## src/rtl/uart_sync_pkg.sv

```systemverilog
// Shared constants for the UART clock-domain-crossing synchronizers.
package uart_sync_pkg;

    localparam int unsigned DEF_BUS_WIDTH   = 8;
    localparam int unsigned DEF_SYNC_STAGES = 2;
    localparam int unsigned MIN_SYNC_STAGES = 2;
    localparam int unsigned MAX_SYNC_STAGES = 4;

endpackage

```

## src/rtl/data_sync_if.sv

```systemverilog
// Bus-plus-enable crossing interface: source side drives, synchronizer side receives.
interface data_sync_if #(
    parameter int unsigned BUS_WIDTH = uart_sync_pkg::DEF_BUS_WIDTH
) ();

    logic [BUS_WIDTH-1:0] unsync_bus;
    logic                 bus_enable;
    logic [BUS_WIDTH-1:0] sync_bus;
    logic                 enable_pulse;

    modport master (
        output unsync_bus,
        output bus_enable,
        input  sync_bus,
        input  enable_pulse
    );

    modport slave (
        input  unsync_bus,
        input  bus_enable,
        output sync_bus,
        output enable_pulse
    );

endinterface

```

## src/rtl/bit_sync.sv

```systemverilog
// Multi-flop synchronizer chain for level signals entering the CLK domain.
module bit_sync
    import uart_sync_pkg::*;
#(
    parameter int unsigned NUM_STAGES = DEF_SYNC_STAGES,
    parameter int unsigned WIDTH      = 1
) (
    input  logic             CLK,
    input  logic             RST,
    input  logic [WIDTH-1:0] async_in,
    output logic [WIDTH-1:0] sync_out
);

    logic [WIDTH-1:0] sync_reg [NUM_STAGES];

    // Only stage 0 samples the foreign-domain signal.
    always_ff @(posedge CLK or negedge RST) begin
        if (!RST) begin
            for (int i = 0; i < int'(NUM_STAGES); i++) begin
                sync_reg[i] <= '0;
            end
        end else begin
            sync_reg[0] <= async_in;
            for (int i = 1; i < int'(NUM_STAGES); i++) begin
                sync_reg[i] <= sync_reg[i-1];
            end
        end
    end

    assign sync_out = sync_reg[NUM_STAGES-1];

endmodule

```

## src/rtl/data_sync.sv

```systemverilog
// Destination-domain bus synchronizer: syncs the enable, captures the bus on its
// rising edge and emits a one-cycle strobe alongside the updated data.
module data_sync
    import uart_sync_pkg::*;
#(
    parameter int unsigned BUS_WIDTH  = DEF_BUS_WIDTH,
    parameter int unsigned NUM_STAGES = DEF_SYNC_STAGES
) (
    input  logic        CLK,
    input  logic        RST,
    data_sync_if.slave  bus
);

    generate
        if (NUM_STAGES < MIN_SYNC_STAGES || NUM_STAGES > MAX_SYNC_STAGES) begin : g_bad_stages
            $error("data_sync: NUM_STAGES must be within 2..4");
        end
    endgenerate

    logic                 en_s;
    logic                 prev_en;
    logic                 pulse_comb;
    logic [BUS_WIDTH-1:0] sync_bus_q;
    logic                 enable_pulse_q;

    bit_sync #(
        .NUM_STAGES (NUM_STAGES),
        .WIDTH      (1)
    ) u_en_sync (
        .CLK      (CLK),
        .RST      (RST),
        .async_in (bus.bus_enable),
        .sync_out (en_s)
    );

    assign pulse_comb = en_s & ~prev_en;

    // Bus is sampled only on the capture edge, when it is known to be stable.
    always_ff @(posedge CLK or negedge RST) begin
        if (!RST) begin
            prev_en        <= 1'b0;
            sync_bus_q     <= '0;
            enable_pulse_q <= 1'b0;
        end else begin
            prev_en        <= en_s;
            enable_pulse_q <= pulse_comb;
            if (pulse_comb) begin
                sync_bus_q <= bus.unsync_bus;
            end
        end
    end

    assign bus.sync_bus     = sync_bus_q;
    assign bus.enable_pulse = enable_pulse_q;

endmodule

```

## src/flat_wrapper.sv

```systemverilog
// flat-port wrapper written by rule: the top's interface ports become plain ports
module data_sync_flat import uart_sync_pkg::*;
#(
    parameter int unsigned BUS_WIDTH  = DEF_BUS_WIDTH,
    parameter int unsigned NUM_STAGES = DEF_SYNC_STAGES
)
  (CLK, RST, bus_unsync_bus, bus_bus_enable, bus_sync_bus, bus_enable_pulse);
  data_sync_if #(.BUS_WIDTH(BUS_WIDTH)) bus_i ();
  input  logic CLK;
  input  logic RST;
  input wire logic [$bits(bus_i.unsync_bus)-1:0] bus_unsync_bus;
  input wire logic [$bits(bus_i.bus_enable)-1:0] bus_bus_enable;
  output wire logic [$bits(bus_i.sync_bus)-1:0] bus_sync_bus;
  output wire logic [$bits(bus_i.enable_pulse)-1:0] bus_enable_pulse;
  assign bus_i.unsync_bus = bus_unsync_bus;
  assign bus_i.bus_enable = bus_bus_enable;
  assign bus_sync_bus = bus_i.sync_bus;
  assign bus_enable_pulse = bus_i.enable_pulse;
  data_sync #(.BUS_WIDTH(BUS_WIDTH), .NUM_STAGES(NUM_STAGES)) u_core (.CLK(CLK), .RST(RST), .bus(bus_i));
endmodule
```

## config.mk

```make
export PLATFORM = ihp-sg13g2
export DESIGN_NAME = data_sync_flat
export DESIGN_NICKNAME = d
export VERILOG_FILES = /design/src/rtl/uart_sync_pkg.sv /design/src/rtl/data_sync_if.sv /design/src/rtl/bit_sync.sv /design/src/rtl/data_sync.sv /design/src/flat_wrapper.sv
export SDC_FILE = /design/constraint.sdc
export NUM_CORES = 1
export LEC_CHECK = 0
export ABC_AREA = 0
export BUFFER_PORTS_ARGS = -buffer_cell sg13g2_buf_2
export CAP_MARGIN = 25
export CELL_PAD_IN_SITES_DETAIL_PLACEMENT = 1
export CELL_PAD_IN_SITES_GLOBAL_PLACEMENT = 2
export CORE_AREA = 18 18 81 84
export CTS_CLUSTER_DIAMETER = 60
export DETAILED_ROUTE_END_ITERATION = 8
export DIE_AREA = 0 0 99 102
export PLACE_DENSITY = 0.6
export SLEW_MARGIN = 5
export SYNTH_ARGS = -nofsm -noshare
export SYNTH_HDL_FRONTEND = slang
export SYNTH_HIERARCHICAL = 1
export SYNTH_SLANG_ARGS = --single-unit
```

## constraint.sdc

```tcl
create_clock -name CLK -period 1.65 [get_ports CLK]
set_input_delay 0.33 -clock CLK [delete_from_list [all_inputs] [get_ports CLK]]
set_output_delay 0.33 -clock CLK [all_outputs]
set_load 0.02 [all_outputs]
```

==> summary.txt, run 1 <==
Clock network
  • # Post-CTS Setup Buffers: 0
  • Root buf cell: buf_2
  • Post-CTS Hold Buffers: 0
  • Max Root-Sink Buffers: 2
  • Post-CTS Resized: 0
  • Clk slew on worst S/H paths: approximately 60 ps
  • CTS Buf Count: 3
  • Skew-Pair Late Insertion Delay: between 150 and 200 ps
  • CTS tree: done
  • Htree depth: 1
  • Clock Sinks: 12

Hold path
  • Worst min path class: flip-flop to flip-flop

GRT
  • Largest net degree at the start of global routing: 8
  • First-pass GRT wire length: roughly 2200 um
  • Total track usage: 2.180%
  • GRT overflow: 0
  • Initial antenna violation count: 0
  • Vias in the first global route: between 300 and 400

Logic synthesis
  • Syn Nets: 33
  • Syn Area/Cell: between 30 and 40 sq um
  • Cell taking the most area after synthesis: dfrbpq_1
  • Register area share after synthesis: approximately three quarters
  • Cell count after synthesis: 22
  • Post-synth top cells: 12 x dfrbpq_1, 8 x mux2_1, 1 x buf_8, 1 x nor2b_2
  • Post-synth top area share: 76.42%
  • Mapped Area: between 700 and 800 sq um
  • Ys Warns: 5
  • Top_reg_cell synth: dfrbpq_1
  • Yosys reg bits: 12
  • Count leader, synth: dfrbpq_1
  • Area contributors post-synth: dfrbpq_1 76%, mux2_1 19%, buf_8 3.1%
  • Number of distinct library cells after synthesis: 4

Setup path
  • Worst Path Class, Setup: flip-flop to flip-flop
  • Setup crit end kind: flip-flop
  • Worst Path Arrival: ~910 ps
  • Required @ worst endpoint: between 1500 and 2000 ps
  • Crit Path Max Fanout: 5
  • Setup crit start kind: flip-flop

Layout
  • Largest register FFs: 8
  • Area grow syn2layout: 24.76%
  • Core Util, Final: between 20% and 30%
  • Final Instance Area: ~960 sq um
  • Final nets: 58
  • Share of cells above drive strength 1: between 50% and 60%
  • Ant diodes: 0

Job
  • Maxcap violations: 0

Routing
  • WL final: roughly 1400 um
  • Total number of vias: 246
  • Wl on Metal2: ~610 um
  • Final ANT Viol Nets: 0
  • # DRC: 0
  • Drt via density: about 5.5
  • First-iteration detailed-routing DRC count: 12
  • DRT Pass-1 Iters: 2
  • WL/cell: between 30 and 40 um
  • WL Metal3: ~760 um
  • WL Metal4: 0 um

Timing
  • Setup violators final: 0
  • Slew headroom: between 90% and 100%
  • Final max-slew violation count: 0
  • Setup TNS: 0 ps
  • Clk_skew: between 1 and 1.5 ps
  • Fin crit period: roughly 850 ps
  • Fin. Hold Viols: 0
  • Final period utilization: approximately half
  • Max-fanout violation count: 0
  • Fmax: between 1 and 1.5 GHz
  • RSZ-0062 raised after global routing: no
  • Worst slew pin tran: between 150 and 200 ps

Floorplan
  • Initial Util: between 10% and 20%
  • Standard-cell rows: 17
  • Die height: between 100 and 150 um
  • Number of tapcells: 0
  • DIE AREA: 10100 sq um
  • Die width: slightly below 100 um
  • Top-level port count: 20
  • Core ar.: approximately 4000 sq um

Placement
  • Routability congestion estimate: between 0.5 and 0.6
  • Port bufs: 19
  • HPWL after DPL: between 1000 and 1500 um
  • DP Area: roughly 930 sq um

Power
  • P_leak: approximately 0.19 uW
  • PD cells: 619.5 nW/um^2
  • Peak supply drop: 4.517 mV

Outcome
  • Status: complete, no violations
[layout by cell type (no fill, tap or decap)]
master	instances
mux2_1	8
buf_2	22
dfrbpq_1	12
nor2b_2	1
buf_1	2
[worst max-delay path, cell delays in order (launching register included)]
cell      delay [ps]
dfrbpq_1         190
nor2b_2          180
buf_1            180
mux2_1           190
[final timing paths]
check	to	slack (ps)	from	cells after the start
min in group asynchronous	u_core/bus.sync_bus[2]$_DFFE_PN0P_	390	RST	1
worst min register to register	u_core/u_en_sync/sync_out$_DFF_PN0_	210	u_core/u_en_sync/sync_reg[1]$_DFF_PN0_	0
worst min-delay path	u_core/u_en_sync/sync_out$_DFF_PN0_	210	u_core/u_en_sync/sync_reg[1]$_DFF_PN0_	0
worst max-delay path	u_core/bus.sync_bus[5]$_DFFE_PN0P_	800	u_core/u_en_sync/sync_out$_DFF_PN0_	3
max in group asynchronous	u_core/bus.sync_bus[0]$_DFFE_PN0P_	1030	RST	2
worst max register to register	u_core/bus.sync_bus[5]$_DFFE_PN0P_	800	u_core/u_en_sync/sync_out$_DFF_PN0_	3
[final cells by class]
class | instances | area (sq um)
fill | 291 | 3050
clock buffer | 3 | 27.22
multi-input combinational | 9 | 157.9
timing repair buffer | 21 | 186.9
sequential | 12 | 587.9
[cells by family (layout without fill, tap and decap cells)]
family | after synthesis | in the layout | synth area share, %
DFF | 12 | 12 | 76.42
buffers and inverters | 1 | 24 | 3.066
muxes | 8 | 8 | 18.87
and+or+nand+nor | 1 | 1 | 1.651
[report_power, final]
part / switching [uW] / internal (uW)
Clock: 53.8 / 36.3
Combinational: 34.9 / 37.4
Sequential: 9.08 / 423
Total: 97.8 / 497
[metrics by stage]
step                instances  power, uW  setup WS (ps)  hold WS [ps]
finish                     45      594.6          796.5         206.7
global route               45      619.6          735.2         217.6
CTS                        45      600.5          780.1         208.7
detailed placement         42      513.3          798.3         191.2
global placement           42      513.1          788.4         185.2
floorplan                  22      476.0           1028         183.6
[metal layers]
metal   part of all wire [%]  up-vias  global-route usage (%)
Metal5                     0        -                       0
Metal4                     0        0                       0
Metal3                    55        0                   4.051
Metal2                    45      115                   4.701
Metal1                     -      131                       -
Power figures use the tool's default switching activity.
==> inputs of run 2 (changes only) <==
==> constraint.sdc (replaced) <==
create_clock -name CLK -period 0.8 [get_ports CLK]
set_input_delay 0.16 -clock CLK [delete_from_list [all_inputs] [get_ports CLK]]
set_output_delay 0.16 -clock CLK [all_outputs]
set_load 0.02 [all_outputs]
==> summary.txt, run 2 (same netlist as run 1, synthesis figures left out) <==
Setup path
  • Worst reg2reg setup slack: 90 ps (was 800 ps)
  • Crit Path Max Fanout: 7 (was 5)
  • Required @ worst endpoint: 860 ps (was 1700 ps)
  • Reg-to-Reg Start: u_core/u_en_sync/sync_out$_DFF_PN0_ (unchanged)
  • CP Capture Point: u_core/bus.sync_bus[2]$_DFFE_PN0P_ (was u_core/bus.sync_bus[5]$_DFFE_PN0P_)
  • Worst Path Class, Setup: flip-flop to flip-flop (unchanged)
  • RR Endpoint: u_core/bus.sync_bus[2]$_DFFE_PN0P_ (was u_core/bus.sync_bus[5]$_DFFE_PN0P_)
  • Critical path launch point: u_core/u_en_sync/sync_out$_DFF_PN0_ (unchanged)
  • Register-to-Register Path Depth: 3 (unchanged)
  • Setup crit end kind: flip-flop (unchanged)
  • Worst Path Arrival: 770 ps (was 910 ps)
  • Setup crit start kind: flip-flop (unchanged)

Clock network
  • Clk slew on worst S/H paths: 60 ps (about the same)
  • Post-CTS Resized: 0 (unchanged)
  • Root buf cell: buf_2 (unchanged)
  • Clock Sinks: 12 (unchanged)
  • Max Root-Sink Buffers: 2 (unchanged)
  • Htree depth: 1 (unchanged)
  • Post-CTS Hold Buffers: 0 (unchanged)
  • # Post-CTS Setup Buffers: 0 (unchanged)
  • CTS Buf Count: 3 (unchanged)
  • CTS tree: done (unchanged)
  • Skew-Pair Late Insertion Delay: 160 ps (about the same)

Placement
  • HPWL after DPL: 1095 um (was 1165 um)
  • DP Area: 950.7 sq um (was 932.6 sq um)
  • Port bufs: 19 (unchanged)
  • Cells after DPL: 42 (unchanged)
  • Routability congestion estimate: 0.5040 (was 0.5053)

Power
  • PD cells: 1262 nW/um^2 (was 619.5 nW/um^2)
  • P_leak: 0.1904 uW (was 0.1917 uW)
  • Peak supply drop: 8.703 mV (was 4.517 mV)

Layout
  • Commonest non-fill, non-tap cell in the layout: buf_2 (unchanged)
  • Total area of sequential cells: 587.9 sq um (unchanged)
  • Commonest non-fill, non-tap cells in the layout: 23 x buf_2, 12 x dfrbpq_1, 8 x mux2_1, 1 x nor2b_2, 1 x buf_8 (was 22 x buf_2, 12 x dfrbpq_1, 8 x mux2_1, 2 x buf_1, 1 x nor2b_2)
  • Largest register FFs: 8 (unchanged)
  • Fin cells: 45 (unchanged)
  • Multi-input gate area: 157.9 sq um (unchanged)
  • Core Util, Final: 24.39% (was 23.94%)
  • Fill cell count: 289 (was 291)
  • Final nets: 58 (unchanged)
  • Ant diodes: 0 (unchanged)
  • Share of cells above drive strength 1: 55.56% (was 51.11%)
  • Area grow syn2layout: 27.12% (was 24.76%)
  • Final Instance Area: 978.0 sq um (was 959.8 sq um)

Routing
  • First-iteration detailed-routing DRC count: 24 (was 12)
  • # DRC: 0 (unchanged)
  • WL Metal4: 0 um (unchanged)
  • WL/cell: 29.38 um (was 30.42 um)
  • Total number of vias: 224 (was 246)
  • Final ANT Viol Nets: 0 (unchanged)
  • WL Metal3: 743 um (was 758 um)
  • DRT Pass-1 Iters: 2 (unchanged)
  • Drt via density: 4.978 (was 5.467)
  • WL final: 1322 um (was 1369 um)
  • Wl on Metal2: 578 um (was 610 um)

Floorplan
  • Standard-cell rows: 17 (unchanged)
  • Core ar.: 4010 sq um (unchanged)
  • DIE AREA: 10100 sq um (unchanged)
  • Die height: 102 um (unchanged)
  • Top-level port count: 20 (unchanged)
  • Number of tapcells: 0 (unchanged)
  • Die width: 99 um (unchanged)
  • Initial Util: 19.19% (unchanged)

GRT
  • GRT overflow: 0 (unchanged)
  • First-pass GRT wire length: 1972 um (was 2174 um)
  • Initial antenna violation count: 0 (unchanged)
  • Vias in the first global route: 278 (was 328)
  • Largest net degree at the start of global routing: 9 (was 8)
  • Total track usage: 2.096% (was 2.180%)

Timing
  • Worst slew pin tran: 113.9 ps (was 156.0 ps)
  • Setup violators final: 0 (unchanged)
  • Clk_skew: 0.9031 ps (was 1.055 ps)
  • Fin crit period: 707.9 ps (was 853.5 ps)
  • RSZ-0062 raised after global routing: no (unchanged)
  • Final period utilization: 88.48% (was 51.73%)
  • Final max-slew violation count: 0 (unchanged)
  • Fmax: 1.413 GHz (was 1.172 GHz)
  • Worst hold margin: 73.79 ps (was 206.7 ps)
  • Max-fanout violation count: 0 (unchanged)
  • Slew headroom: 95.46% (was 93.78%)
  • Setup TNS: 0 ps (unchanged)
  • Fin. Hold Viols: 0 (unchanged)

Hold path
  • Worst min path class: input pin to flip-flop (was flip-flop to flip-flop)

Job
  • Maxcap violations: 0 (unchanged)

Outcome
  • Status: complete, no violations (unchanged)
==> run 2: cell count changes in the layout (fill, tap and decap cells not counted) <==
cell	previous run	this run
buf_1	2	0
buf_2	22	23
buf_8	0	1
==> run 2: layer usage <==
layer   up-vias  share of wire [%]  GRT usage (%)
Metal1      131                  -              -
Metal2       93                 44          3.808
Metal3        0                 56          4.459
Metal4        0                  0              0
Metal5        -                  0              0
==> run 2: report_power, final <==
group	switching, uW	internal [uW]
clock network	115	75.0
registers	19.3	872
logic	71.0	81.7
total	205	1030
==> run 2: layout make-up <==
type | instances | area share (%)
Multi-Input combinational cell | 9 | 16.14
Sequential cell | 12 | 60.11
Clock buffer | 3 | 2.783
Timing Repair Buffer | 21 | 20.96
==> run 2: through the flow <==
stage / worst slack [ps] / power [uW]
after detailed placement: 95.66 / 1062
final: 92.12 / 1234
after CTS: 82.97 / 1245
after global routing: 42.46 / 1281
after global placement: 112.7 / 1062
after floorplan: 178.0 / 981.8
==> run 2: worst max-delay path: stages (launching register included) <==
cell and delay, ps:
dfrbpq_1 190, nor2b_2 150, buf_8 110, mux2_1 150
==> run 2: worst min path at each step <==
stage                                                start                                      to  slack [ps]  cells after the start
floorplan           u_core/u_en_sync/sync_reg[1]$_DFF_PN0_     u_core/u_en_sync/sync_out$_DFF_PN0_         180                      0
global placement    u_core/u_en_sync/sync_reg[1]$_DFF_PN0_     u_core/u_en_sync/sync_out$_DFF_PN0_         190                      0
CTS                                         bus_bus_enable  u_core/u_en_sync/sync_reg[1]$_DFF_PN0_          70                      1
global route                                bus_bus_enable  u_core/u_en_sync/sync_reg[1]$_DFF_PN0_          50                      1
detailed placement  u_core/u_en_sync/sync_reg[1]$_DFF_PN0_     u_core/u_en_sync/sync_out$_DFF_PN0_         190                      0
finish                                      bus_bus_enable  u_core/u_en_sync/sync_reg[1]$_DFF_PN0_          70                      1
==> inputs of run 3 (changes only) <==
--- a/config.mk
+++ b/config.mk
@@ -15,6 +15,7 @@
 export DETAILED_ROUTE_END_ITERATION = 8
 export DIE_AREA = 0 0 99 102
 export PLACE_DENSITY = 0.6
+export RECOVER_POWER = 25
 export SLEW_MARGIN = 5
 export SYNTH_ARGS = -nofsm -noshare
 export SYNTH_HDL_FRONTEND = slang
==> summary.txt, run 3 (same netlist as run 1, synthesis figures left out) <==
Outcome
  • Status: complete, no violations (unchanged)

Routing
  • WL/cell: 29.42 um (was 29.38 um)
  • WL Metal3: 762 um (was 743 um)
  • WL final: 1324 um (was 1322 um)
  • Final ANT Viol Nets: 0 (unchanged)
  • WL Metal4: 0 um (unchanged)
  • Wl on Metal2: 561 um (was 578 um)
  • First-iteration detailed-routing DRC count: 17 (was 24)
  • # DRC: 0 (unchanged)
  • Total number of vias: 228 (was 224)
  • DRT Pass-1 Iters: 2 (unchanged)
  • Drt via density: 5.067 (was 4.978)

Power
  • PD cells: 1265 nW/um^2 (was 1262 nW/um^2)
  • Peak supply drop: 8.700 mV (was 8.703 mV)
  • P_leak: 0.1906 uW (was 0.1904 uW)
  • Power, Total: 1232 uW (was 1234 uW)

Timing
  • Worst slew pin tran: 224.3 ps (was 113.9 ps)
  • Fmax: 1.413 GHz (about the same)
  • Slew headroom: 91.05% (was 95.46%)
  • Fin crit period: 707.8 ps (was 707.9 ps)
  • Max-fanout violation count: 0 (unchanged)
  • RSZ-0062 raised after global routing: no (unchanged)
  • Fin. Hold Viols: 0 (unchanged)
  • Setup TNS: 0 ps (unchanged)
  • Setup violators final: 0 (unchanged)
  • Clk_skew: 0.7071 ps (was 0.9031 ps)
  • Final period utilization: 88.48% (about the same)
  • Final max-slew violation count: 0 (unchanged)

Layout
  • Total area of sequential cells: 587.9 sq um (unchanged)
  • Largest register FFs: 8 (unchanged)
  • Multi-input gate area: 157.9 sq um (unchanged)
  • Commonest non-fill, non-tap cells in the layout: 21 x buf_2, 12 x dfrbpq_1, 8 x mux2_1, 2 x buf_1 (was 23 x buf_2, 12 x dfrbpq_1, 8 x mux2_1, 1 x nor2b_2, 1 x buf_8)
  • Final Instance Area: 974.3 sq um (was 978.0 sq um)
  • Fill cell count: 289 (unchanged)
  • Area grow syn2layout: 26.65% (was 27.12%)
  • Share of cells above drive strength 1: 51.11% (was 55.56%)
  • Ant diodes: 0 (unchanged)
  • Commonest non-fill, non-tap cell in the layout: buf_2 (unchanged)
  • Final nets: 58 (unchanged)

Setup path
  • Register-to-Register Path Depth: 3 (unchanged)
  • Crit Path Max Fanout: 7 (unchanged)
  • Setup crit start kind: flip-flop (unchanged)
  • Worst Path Class, Setup: flip-flop to flip-flop (unchanged)
  • Required @ worst endpoint: 860 ps (about the same)
  • Setup crit end kind: flip-flop (unchanged)
  • Worst Path Arrival: 770 ps (about the same)

Hold path
  • Hold-critical path depth: 1 (unchanged)
  • Worst min path class: input pin to flip-flop (unchanged)

Floorplan
  • Top-level port count: 20 (unchanged)
  • Initial Util: 19.19% (unchanged)
  • Standard-cell rows: 17 (unchanged)
  • Die height: 102 um (unchanged)
  • Die width: 99 um (unchanged)
  • Number of tapcells: 0 (unchanged)
  • DIE AREA: 10100 sq um (unchanged)
  • Core ar.: 4010 sq um (unchanged)

GRT
  • Largest net degree at the start of global routing: 9 (unchanged)
  • Vias in the first global route: 278 (unchanged)
  • First-pass GRT wire length: 1972 um (unchanged)
  • Total track usage: 2.096% (unchanged)
  • GRT overflow: 0 (unchanged)
  • Initial antenna violation count: 0 (unchanged)

Clock network
  • Clk slew on worst S/H paths: 60 ps (about the same)
  • Post-CTS Hold Buffers: 0 (unchanged)
  • Root buf cell: buf_2 (unchanged)
  • Clock Sinks: 12 (unchanged)
  • # Post-CTS Setup Buffers: 0 (unchanged)
  • Max Root-Sink Buffers: 2 (unchanged)
  • Post-CTS Resized: 0 (unchanged)
  • Skew-Pair Late Insertion Delay: 160 ps (about the same)
  • Htree depth: 1 (unchanged)
  • CTS tree: done (unchanged)
  • CTS Buf Count: 3 (unchanged)

Placement
  • Routability congestion estimate: 0.5040 (unchanged)
  • HPWL after DPL: 1095 um (unchanged)
  • Port bufs: 19 (unchanged)
  • DP Area: 950.7 sq um (unchanged)

Job
  • Maxcap violations: 0 (unchanged)
[run 3: cell count changes in the layout (fill, tap and decap cells not counted)]
cell	previous run	this run
buf_1	0	2
buf_2	23	21
[run 3: cell type report]
| type | instances | share of cell area, % |
|---|---|---|
| sequential | 12 | 60.34 |
| timing repair buffer | 21 | 20.67 |
| multi-input combinational | 9 | 16.20 |
| clock buffer | 3 | 2.793 |
[run 3: critical path, cell delays in order (launching register included)]
cell and delay [ps]:
dfrbpq_1 190, nor2b_2 150, buf_8 110, mux2_1 150
[run 3: path summary, 6_finish.rpt]
check	startpoint	end	slack, ps
worst min register to register	u_core/u_en_sync/sync_reg[1]$_DFF_PN0_	u_core/u_en_sync/sync_out$_DFF_PN0_	200
worst max register to register	u_core/u_en_sync/sync_out$_DFF_PN0_	u_core/bus.sync_bus[2]$_DFFE_PN0P_	90
max in group asynchronous	RST	u_core/bus.sync_bus[7]$_DFFE_PN0P_	260
worst max-delay path	u_core/u_en_sync/sync_out$_DFF_PN0_	u_core/bus.sync_bus[2]$_DFFE_PN0P_	90
min in group asynchronous	RST	u_core/bus.sync_bus[1]$_DFFE_PN0P_	250
worst min-delay path	bus_bus_enable	u_core/u_en_sync/sync_reg[1]$_DFF_PN0_	70
[run 3: power breakdown]
part	switching [uW]	total [uW]	internal (uW)
Sequential	19.8	891	872
Combinational	71.1	152	80.6
Clock	114	189	75.0
Total	205	1230	1030
[run 3: per-layer routing]
metal / global-route usage (%) / part of all wire [%] / up-vias
Metal4: 0 / 0 / 0
Metal3: 4.459 / 58 / 0
Metal5: 0 / 0 / -
Metal2: 3.808 / 42 / 97
Metal1: - / - / 131
[run 3: stage by stage]
step                cells  setup WS, ps  hold slack (ps)  util [%]
finish                 45         92.18            74.48     24.30
CTS                    45         82.97            66.05     24.39
global route           45         42.46            49.66     24.30
global placement       42         112.7            188.0     23.71
floorplan              22         178.0            183.6         -
detailed placement     42         95.66            185.6     23.71
